--- config.mk ---
export PLATFORM = asap7
export DESIGN_NAME = pc_gen_unit
export DESIGN_NICKNAME = d
export VERILOG_FILES = /design/src/rtl/pc_gen_unit.sv
export SDC_FILE = /design/constraint.sdc
export NUM_CORES = 1
export LEC_CHECK = 0
export BUFFER_PORTS_ARGS = -buffer_cell BUFx2_ASAP7_75t_R
export CORE_MARGIN = 1.2
export CORE_UTILIZATION = 48
export CORNER = WC
export DETAILED_ROUTE_END_ITERATION = 16
export PLACE_DENSITY = 0.73
export SYNTH_ARGS = -nofsm -noshare
export SYNTH_HDL_FRONTEND = slang
export SYNTH_SLANG_ARGS = --single-unit
--- constraint.sdc ---
# times in ps, capacitances in fF
create_clock -name i_clk -period 1610 [get_ports i_clk]
set_input_delay 241.5 -clock i_clk [delete_from_list [all_inputs] [get_ports i_clk]]
set_output_delay 241.5 -clock i_clk [all_outputs]
set_load 1 [all_outputs]
--- src/rtl/pc_gen_unit.sv ---
// Fetch-stage program counter generator: sequential, branch, jump-register,
// exception entry/return, with a BOOT/RUN/EXC state machine and EPC capture.
module pc_gen_unit #(
    parameter int                 PC_SIZE      = 32,
    parameter int                 SEL_SIZE     = 3,
    parameter logic [PC_SIZE-1:0] RESET_VECTOR = 32'h0000_0000,
    parameter logic [PC_SIZE-1:0] EXC_VECTOR   = 32'h0000_0008,
    parameter int                 PC_INC       = 4
) (
    input  logic                i_clk,
    input  logic                i_rst_n,
    input  logic [SEL_SIZE-1:0] i_pc_select,
    input  logic [PC_SIZE-1:0]  i_imm,
    input  logic [PC_SIZE-1:0]  i_jr_target,
    input  logic                i_stall,
    input  logic                i_fetch_ready,
    output logic [PC_SIZE-1:0]  o_pc,
    output logic                o_fetch_valid,
    output logic [PC_SIZE-1:0]  o_epc,
    output logic                o_in_exception,
    output logic                o_sel_err
);

    typedef enum logic [1:0] {
        ST_BOOT = 2'd0,
        ST_RUN  = 2'd1,
        ST_EXC  = 2'd2
    } state_t;

    localparam logic [SEL_SIZE-1:0] SEL_ADD4   = SEL_SIZE'(0);
    localparam logic [SEL_SIZE-1:0] SEL_BRANCH = SEL_SIZE'(1);
    localparam logic [SEL_SIZE-1:0] SEL_EXC    = SEL_SIZE'(2);
    localparam logic [SEL_SIZE-1:0] SEL_JR     = SEL_SIZE'(3);
    localparam logic [SEL_SIZE-1:0] SEL_ERET   = SEL_SIZE'(4);

    state_t              r_state;
    logic                w_adv;
    logic                w_illegal;
    logic                w_excEntry;
    logic [PC_SIZE-1:0]  w_seqPc;
    logic [PC_SIZE-1:0]  w_branchPc;
    logic [PC_SIZE-1:0]  w_jrPc;

    // Candidate targets; all sums wrap modulo 2^PC_SIZE.
    always_comb begin
        w_seqPc    = o_pc + PC_SIZE'(PC_INC);
        w_branchPc = o_pc + (i_imm << 1);
        w_jrPc     = {i_jr_target[PC_SIZE-1:1], 1'b0};
        w_adv      = o_fetch_valid & i_fetch_ready & ~i_stall;
        w_illegal  = 1'b0;
        w_excEntry = 1'b0;
        if (r_state != ST_BOOT) begin
            w_illegal  = (i_pc_select > SEL_ERET) ||
                         ((i_pc_select == SEL_ERET) && (r_state == ST_RUN));
            w_excEntry = (i_pc_select == SEL_EXC) && (r_state == ST_RUN);
        end
    end

    always_ff @(posedge i_clk or negedge i_rst_n) begin
        if (!i_rst_n) begin
            r_state        <= ST_BOOT;
            o_pc           <= RESET_VECTOR;
            o_epc          <= '0;
            o_fetch_valid  <= 1'b0;
            o_in_exception <= 1'b0;
            o_sel_err      <= 1'b0;
        end else begin
            o_sel_err <= 1'b0;
            case (r_state)
                ST_BOOT: begin
                    r_state       <= ST_RUN;
                    o_fetch_valid <= 1'b1;
                end
                default: begin
                    o_sel_err <= w_illegal;
                    // Exception entry ignores stall and fetch handshake.
                    if (w_excEntry) begin
                        o_epc          <= o_pc;
                        o_pc           <= EXC_VECTOR;
                        o_in_exception <= 1'b1;
                        r_state        <= ST_EXC;
                    end else if (!w_illegal && w_adv) begin
                        case (i_pc_select)
                            SEL_BRANCH: o_pc <= w_branchPc;
                            SEL_JR:     o_pc <= w_jrPc;
                            SEL_ERET: begin
                                o_pc           <= o_epc;
                                o_in_exception <= 1'b0;
                                r_state        <= ST_RUN;
                            end
                            default:    o_pc <= w_seqPc;
                        endcase
                    end
                end
            endcase
        end
    end

endmodule

* Word level (Yosys, flattened, before mapping)
Cells that the tools add are included.
Storage, ports and cells: output and inout bits 67, logic and storage cells 46, flip-flop bits (word level) 69
Operators by class: bitwise operators 4, order comparisons 1, mux-type cells 13, reduce and logical (&&, ||, !) cells 15, add/subtract/negate cells 2, equality and inequality tests 5
Operators by type and width (number):
- case mux 32 bit (3 select lines) | 1
- 2-to-1 mux 32 bit | 2
- adder 32 x 3 -> 32 bit, second input constant | 1
- adder 32 bit | 1
- 2-to-1 mux 2 bit | 4
- == test 3 x 2 -> 1 bit, second input constant | 2
- 2-to-1 mux 1 bit | 6
- AND reduction 2 bit | 3
- nonzero test 2 bit | 3
- nonzero test 3 bit | 2
- == test 3 x 1 -> 1 bit, second input constant | 1
- == test 3 bit, second input constant | 1
- greater-than comparator 3 bit, second input constant | 1
- logical AND 1 bit | 3
- AND reduction 3 bit | 1
- bitwise AND 1 bit | 2
- == test 2 x 1 -> 1 bit, second input constant | 1
- zero test 2 bit | 1
- NOT 1 bit | 2
- zero test 1 bit | 1
- logical OR 1 bit | 1

* Logic depth before layout (Yosys ltp)
Gate-level depths: netlist of run 1.
depth in word-level cells 9, mapped depth 13

* Worst setup path before layout of run 1
No wires, ideal clock.
kind input-to-reg, start in i_imm[0], end reg o_pc[29], setup slack 827.6 ps, library setup time 34.7 ps, path buffers 0, stages on the path 12, arrival 747.7 ps, cell sequence AND2x2 FAx1 INVx1 MAJx2 MAJx2 AO21x1 AO221x1 AO221x1 AO221x1 AO221x1 XOR2x2 AO21x1
Between the ends: word-level cells in the longest chain between the ends 4
Ends and longest elaborated chain:
- start: declaration | line 13 | input logic [PC_SIZE-1:0] i_imm,
- adder 32 bit | line 47 | w_branchPc = o_pc + (i_imm << 1);
- case mux 32 bit (3 select lines) | line 83 | case (i_pc_select)
- 2-to-1 mux 32 bit | line 82 | end else if (!w_illegal && w_adv) begin
- 2-to-1 mux 32 bit | line 77 | if (w_excEntry) begin
- end signal: assignment | line 84 | SEL_BRANCH: o_pc <= w_branchPc;
- end signal: assignment | line 85 | SEL_JR: o_pc <= w_jrPc;
- end signal: assignment | line 87 | o_pc <= o_epc;
- end: declaration | line 17 | output logic [PC_SIZE-1:0] o_pc,
No other way between the ends. The select of a mux whose other input is x is not followed. A chain may end at the register's enable or synchronous reset.

* Final worst setup path of run 1
start in i_pc_select[2], end reg o_pc[27]
Between the ends: word-level cells in the longest chain between the ends 8
Ends and longest elaborated chain:
- start: declaration | line 12 | input logic [SEL_SIZE-1:0] i_pc_select,
- branches (longest 8 deep; another with greater-than comparator 3 bit)
Parallel ways; which one is timed is not known. The select of a mux whose other input is x is not followed.

==> results_dict.tcl, run 1 <==
set metrics [dict create \
    ctsResizeCount 0 \
    leakage_uw 1.06 \
    drcViolationCount 0 \
    ys.flop_type "DFFASRHQNx1" \
    dpl.hpwl_um 1750 \
    cts_tree "done" \
    switching_share 0.379 \
    drive_above_1_share 0.457 \
    yosys.cell_types.count 29 \
    required_ps 1694 \
    dp_cells 955 \
    hold_class "reg -> reg" \
    synth_compound_area_frac 0.276 \
    busiest_layer "M2" \
    avgSynthCellArea_um2 0.130 \
    synth_xor_xnor_area_share 0.129 \
    async_flop_share 1.00 \
    synth_area_um2 88.4 \
    hold_viol 0 \
    overflow 0 \
    antenna_cells 0 \
    initial_core_util 0.495 \
    fin_crit_ps 847 \
    maxSlewViolCount 0 \
    p_total_uw 306 \
    fp.dieH_um 16.0 \
    fin_skew_ps 5.67 \
    startpoint_type "input port" \
    crit_type "in -> reg" \
    grt_use_total 0.109 \
    synth_seq_area_share 0.296 \
    clock.fmax_ghz 1.18 \
    ctsHoldBuffers 0 \
    first_pass_iters 4 \
    power_frac_clock 0.101 \
    viasPerCell 7.78 \
    yosysMostFrequentCell "INVx1" \
    seq_power_share 0.267 \
    synth-seq-cells 69 \
    grt_pass1_vias 6929 \
    fin_tns_setup_ps 0 \
    slew_headroom 0.205 \
    vdd_drop_max_mv 0.754 \
    grt_pass1_wl_um 3640 \
    synthSimpleGateAreaFrac 0.198 \
    fin_crit_sh 0.526 \
    clk_pin_slew_worst_paths_ps 35 \
    cts_setup_buffers 0 \
    grt_max_degree 40 \
    powerDensity_nw_per_um2 2940 \
    place.gp.congestion 0.578 \
    use_m2 0.244 \
    setup_viol 0 \
    synth_area_leaders "DFFASRHQNx1 (30%), XNOR2x2 (9.8%), OR3x1 (5.9%)" \
    yosys.area.top_type "DFFASRHQNx1" \
    run_status "complete, no violations" \
    fillers 937 \
    seqCellArea_um2 26.2 \
    pwr-share-comb 0.632 \
    synth_top_area_share 0.296 \
    vias 7558 \
    final_nets 940 \
    synth_comb_area_leader "compound AO/OA/AOI/OAI gates" \
    crit_arrival_ps 931 \
    final-instance-count-excl-fill 971 \
    wl_per_cell_um 2.43 \
    cap_violations 0 \
    rows 49 \
    die_w_um 16.0 \
    m4_usage 0.0274 \
    worst_pin_slew_ps 255 \
    cts-root-buf "BUFx4" \
    cts_sinks 69 \
    htreeDepth 3 \
    clk_latency_ps 93 \
    io_buffers 135 \
    multi_input_area_um2 56.1 \
    area_growth_pct 17.7 \
    gr-usage-m3 0.224 \
    io_pins 138 \
    intPower_uw 189 \
    core_um2 179 \
    cp_max_fo 39 \
    cp-end-kind "register" \
    synth.top_cells.by_count "INVx1 (82), DFFASRHQNx1 (69), OR3x1 (60)" \
    switching_power_uw 116 \
    rsz0062_at_grt "false" \
    synth_cells 681 \
    yosysWarnings 1 \
    first_iter_violations 196 \
    clk_path_buf_depth 2 \
    postRouteAntennaNets 0 \
    synth_fa_ha_area_frac 0.0320 \
    wirelength_um 2360 \
    die_area_um2 255 \
    cts_buffers 9 \
]
==> layout by cell type, fill, tap and decap left out, drive strengths merged <==
master | netlist | final
AO32 | 10 | 10
DFFASRHQN | 69 | 69
AND3 | 26 | 26
AOI22 | 5 | 5
AO211 | 1 | 1
BUF | 34 | 156
XNOR2 | 55 | 55
INV | 82 | 84
MAJ | 20 | 20
OAI21 | 9 | 9
AND4 | 5 | 5
FA | 1 | 1
TIEHI | 1 | 69
OR5 | 3 | 3
XOR2 | 16 | 16
OR3 | 60 | 60
NOR2 | 12 | 12
AO22 | 31 | 31
OA21 | 46 | 46
OR2 | 24 | 24
AO221 | 19 | 19
AOI21 | 9 | 9
AND2 | 49 | 49
OA211 | 12 | 12
AO21 | 45 | 45
AO222 | 19 | 19
OR4 | 7 | 7
NAND2 | 11 | 11
==> metrics by stage <==
step / util / cell area (um^2) / hold slack, ps / setup WS (ps)
2_1_floorplan: - / 91.4 / 82.9 / 828
3_3_place_gp: 0.572 / 102 / 86.7 / 688
3_5_place_dp: 0.572 / 102 / 89.5 / 679
4_1_cts: 0.582 / 104 / 89.4 / 775
5_1_grt: 0.582 / 104 / 92.9 / 754
6_report: 0.582 / 104 / 91.4 / 763
==> routing by layer <==
metal,wire length [um],share of wire
M7,0,0
M6,0,0
M5,98,0.041
M4,290,0.12
M3,1170,0.50
M2,803,0.34
==> sequential cells by signal (all words and copies together), names as in the netlist <==
name and count:
o_sel_err 1, o_in_exception 1, o_epc 32, o_pc 32, o_fetch_valid 1, r_state 2
==> layout make-up <==
class	instances	share of cell area
Tap cell	98	0.0275
Tie cell	69	0.0290
Clock inverter	2	0.00140
Inverter	82	0.0345
Sequential cell	69	0.251
Clock buffer	14	0.0168
Multi-Input combinational cell	495	0.540
Timing Repair Buffer	142	0.0997
==> critical path: stages <==
cell,delay (ps)
BUFx2,115
NOR2x1,168
BUFx2,113
OA21x2,79
NAND2x1,64
OR3x1,41
AOI21x1,15
AO21x1,37
OR3x1,47
==> power by group through the flow <==
stage,combinational [uW],sequential [uW],clock (uW)
floorplan,154,79.7,0
CTS,193,81.4,31.2
finish,193,81.6,30.9
global route,202,82.9,32.6
detailed placement,192,82.5,0
global placement,191,82.1,0
==> logic make-up (layout without fill, tap and decap cells) <==
logic type               after synthesis  in the layout
other                                  1             69
XOR/XNOR                              71             71
AND/OR/NAND/NOR                      197            197
buffers and inverters                116            240
flip-flops                            69             69
adder cells (fa/ha/maj)               21             21
AO/OA/AOI/OAI                        206            206
==> worst paths after layout <==
kind | startpoint | slack, ps | to | cells past startpoint
setup / recovery | i_pc_select[2] | 763 | o_pc[27] | 9
setup reg to reg | o_pc[5] | 798 | o_pc[31] | 10
max in group asynchronous | i_rst_n | 1230 | r_state[0] | 2
hold / removal | o_fetch_valid | 91 | o_fetch_valid | 1
hold reg to reg | o_fetch_valid | 91 | o_fetch_valid | 1
min in group asynchronous | i_rst_n | 175 | o_epc[25] | 1
Power figures use the tool's default switching activity.
==> inputs of run 2 (changes only) <==
Clock period 1610 ps to 830 ps, I/O delays scaled along.
==> run 2 against run 1 <==
  * Clock-buffer cell count is 1 lower
  * Non-clock buffer count up 6
  * Highest routed layer unchanged
  * Clock skew grew 1.3 ps
  * Core utilization grew 0.13 points
  * Via count increased by 1.8%
  * First-iteration DRC count up 33%
  * Combinational power increased by 96%
  * Power grew 93%
  * Sequential power grew 92%
  * Clock power up 77%
  * Wire length increased by 1.6%
  * Sequential share of layout area fell by 0.056 points
==> results_dict.tcl, run 2 (synthesized netlist as in run 1, its figures left out) <==
set metrics [dict create \
    fin_crit_ps 778 \
    cp_max_fo 5 \
    clk_latency_ps 96 \
    cts_buffers 9 \
    htreeDepth 3 \
    io_pins 138 \
    fp.dieH_um 16.0 \
    dpl_worst_slack_ps 62.3 \
    ctsResizeCount 0 \
    viasPerCell 7.87 \
    power_frac_clock 0.093 \
    placed_cell_area_um2 103 \
    intPower_uw 361 \
    antenna_cells 0 \
    run_status "complete, no violations" \
    fin_skew_ps 6.94 \
    hold_viol 0 \
    setup_viol 0 \
    die_area_um2 255 \
    pwr-share-comb 0.641 \
    first_iter_violations 260 \
    cp-startpoint "o_pc[2]" \
    final_cell_mix "BUFx2 (147), INVx1 (82), DFFASRHQNx1 (69), TIEHIx1 (69), OR3x1 (60)" \
    wl_m2_um 842 \
    wl_per_cell_um 2.46 \
    cp-end-kind "register" \
    holdWs_ps 61.3 \
    seq_power_share 0.266 \
    cts_sinks 69 \
    cpPeakStageDelay_ps 121 \
    ctsHoldBuffers 0 \
    timing.rr.end "o_pc[31]" \
    first_pass_iters 4 \
    crit_family "simple AND/OR/NAND/NOR gates" \
    overflow 0 \
    place.gp.congestion 0.581 \
    mostFrequentLayoutCell "BUFx2" \
    drive_above_1_share 0.461 \
    die_w_um 16.0 \
    reg2reg_slack_ps 52 \
    vdd_drop_max_mv 1.44 \
    fin_tns_setup_ps 0 \
    initial_core_util 0.495 \
    rows 49 \
    worst-path-stages 10 \
    ff2ff_path_depth 10 \
    dpl.hpwl_um 1800 \
    crit_type "reg -> reg" \
    crit_chain "OR5x1 > OR5x1 > OR3x1 > OR3x1 > OR3x1 > OR5x1 > OR4x1 > AO21x1 > NAND2x1 > OR3x1" \
    powerDensity_nw_per_um2 5650 \
    wirelength_um 2400 \
    switching_power_uw 227 \
    startpoint_type "register" \
    dp_cells 961 \
    cpMostUsedCell "OR3x1" \
    grt_pass1_wl_um 3680 \
    grt_use_total 0.111 \
    clock.fmax_ghz 1.29 \
    critical_path.n_buffers_inverters 0 \
    leakage_uw 1.07 \
    fin_crit_sh 0.937 \
    cap_violations 0 \
    clk_path_buf_depth 2 \
    critPathCapture "o_pc[31]" \
    grt_pass1_vias 7119 \
    clk_pin_slew_worst_paths_ps 38 \
    io_buffers 135 \
    area_growth_pct 17.9 \
    top_regs "o_epc (32), o_pc (32), r_state (2)" \
    final_cell_area_um2 104 \
    maxSlewViolCount 0 \
    m3_length_um 1210 \
    crit_arrival_ps 844 \
    cts_tree "done" \
    cts-root-buf "BUFx4" \
    cts_setup_buffers 0 \
    r2r-start "o_pc[2]" \
    fillers 986 \
    final-instance-count-excl-fill 977 \
    top_layer "M5" \
    grt_max_degree 45 \
    wl_m4_um 263 \
    worst_pin_slew_ps 246 \
    final_nets 946 \
    rsz0062_at_grt "false" \
    cp_slowest_cell "DFFASRHQNx1" \
    setup_slack_ps 52.2 \
    drcViolationCount 0 \
    switching_share 0.385 \
    postRouteAntennaNets 0 \
    hold_class "in -> async" \
    required_ps 897 \
    vias 7691 \
    slew_headroom 0.230 \
    core_um2 179 \
]
## run 2: cell count changes in the layout (fill, tap and decap cells not counted)
cell,previous run,this run
BUFx2,142,147
BUFx3,1,3
BUFx10,2,1
INVx3,2,3
BUFx8,2,1
## run 2: worst reg2reg max path: stages (launching register included)
cell         delay [ps]
DFFASRHQNx1         121
OR5x1                96
OR5x1                88
OR3x1                65
OR3x1                65
OR3x1                70
OR5x1                97
OR4x1                65
AO21x1               35
NAND2x1              20
OR3x1                27
## run 2: worst min-delay path by stage
stage	start	endpoint	slack [ps]	depth (start not counted)
floorplan	o_fetch_valid	o_fetch_valid	83	1
global placement	o_fetch_valid	o_fetch_valid	91	1
detailed placement	o_fetch_valid	o_fetch_valid	91	1
CTS	i_rst_n	o_epc[31]	64	1
global route	i_rst_n	o_fetch_valid	63	1
finish	i_rst_n	o_fetch_valid	61	1
## run 2: power groups by stage
| stage | Combinational, uW | Sequential [uW] | Clock (uW) |
|---|---|---|---|
| 6_report | 378 | 157 | 54.8 |
| 5_1_grt | 394 | 159 | 57.7 |
| 4_1_cts | 377 | 157 | 54.8 |
| 3_5_place_dp | 375 | 159 | 0 |
| 3_3_place_gp | 372 | 158 | 0 |
| 2_1_floorplan | 298 | 155 | 0 |
## run 2: stage by stage
step	power, uW	utilization
2_1_floorplan	453	-
3_3_place_gp	530	0.574
3_5_place_dp	534	0.574
4_1_cts	588	0.584
5_1_grt	611	0.584
6_report	590	0.584
## run 2: final cells by class
| class | instances | area [um^2] | area share |
|---|---|---|---|
| tap | 98 | 2.86 | 0.0274 |
| timing repair buffer | 148 | 10.8 | 0.104 |
| sequential | 69 | 26.2 | 0.251 |
| clock buffer | 13 | 1.44 | 0.0138 |
| tie | 69 | 3.02 | 0.0289 |
| inverter | 82 | 3.59 | 0.0344 |
| clock inverter | 3 | 0.219 | 0.00210 |
| multi-input combinational | 495 | 56.1 | 0.539 |
## run 2: per-layer routing
layer	vias up	GRT usage
M1	2753	-
M2	4269	0.240
M3	579	0.234
M4	90	0.0330
M5	0	0.0297
M6	0	0
M7	-	0
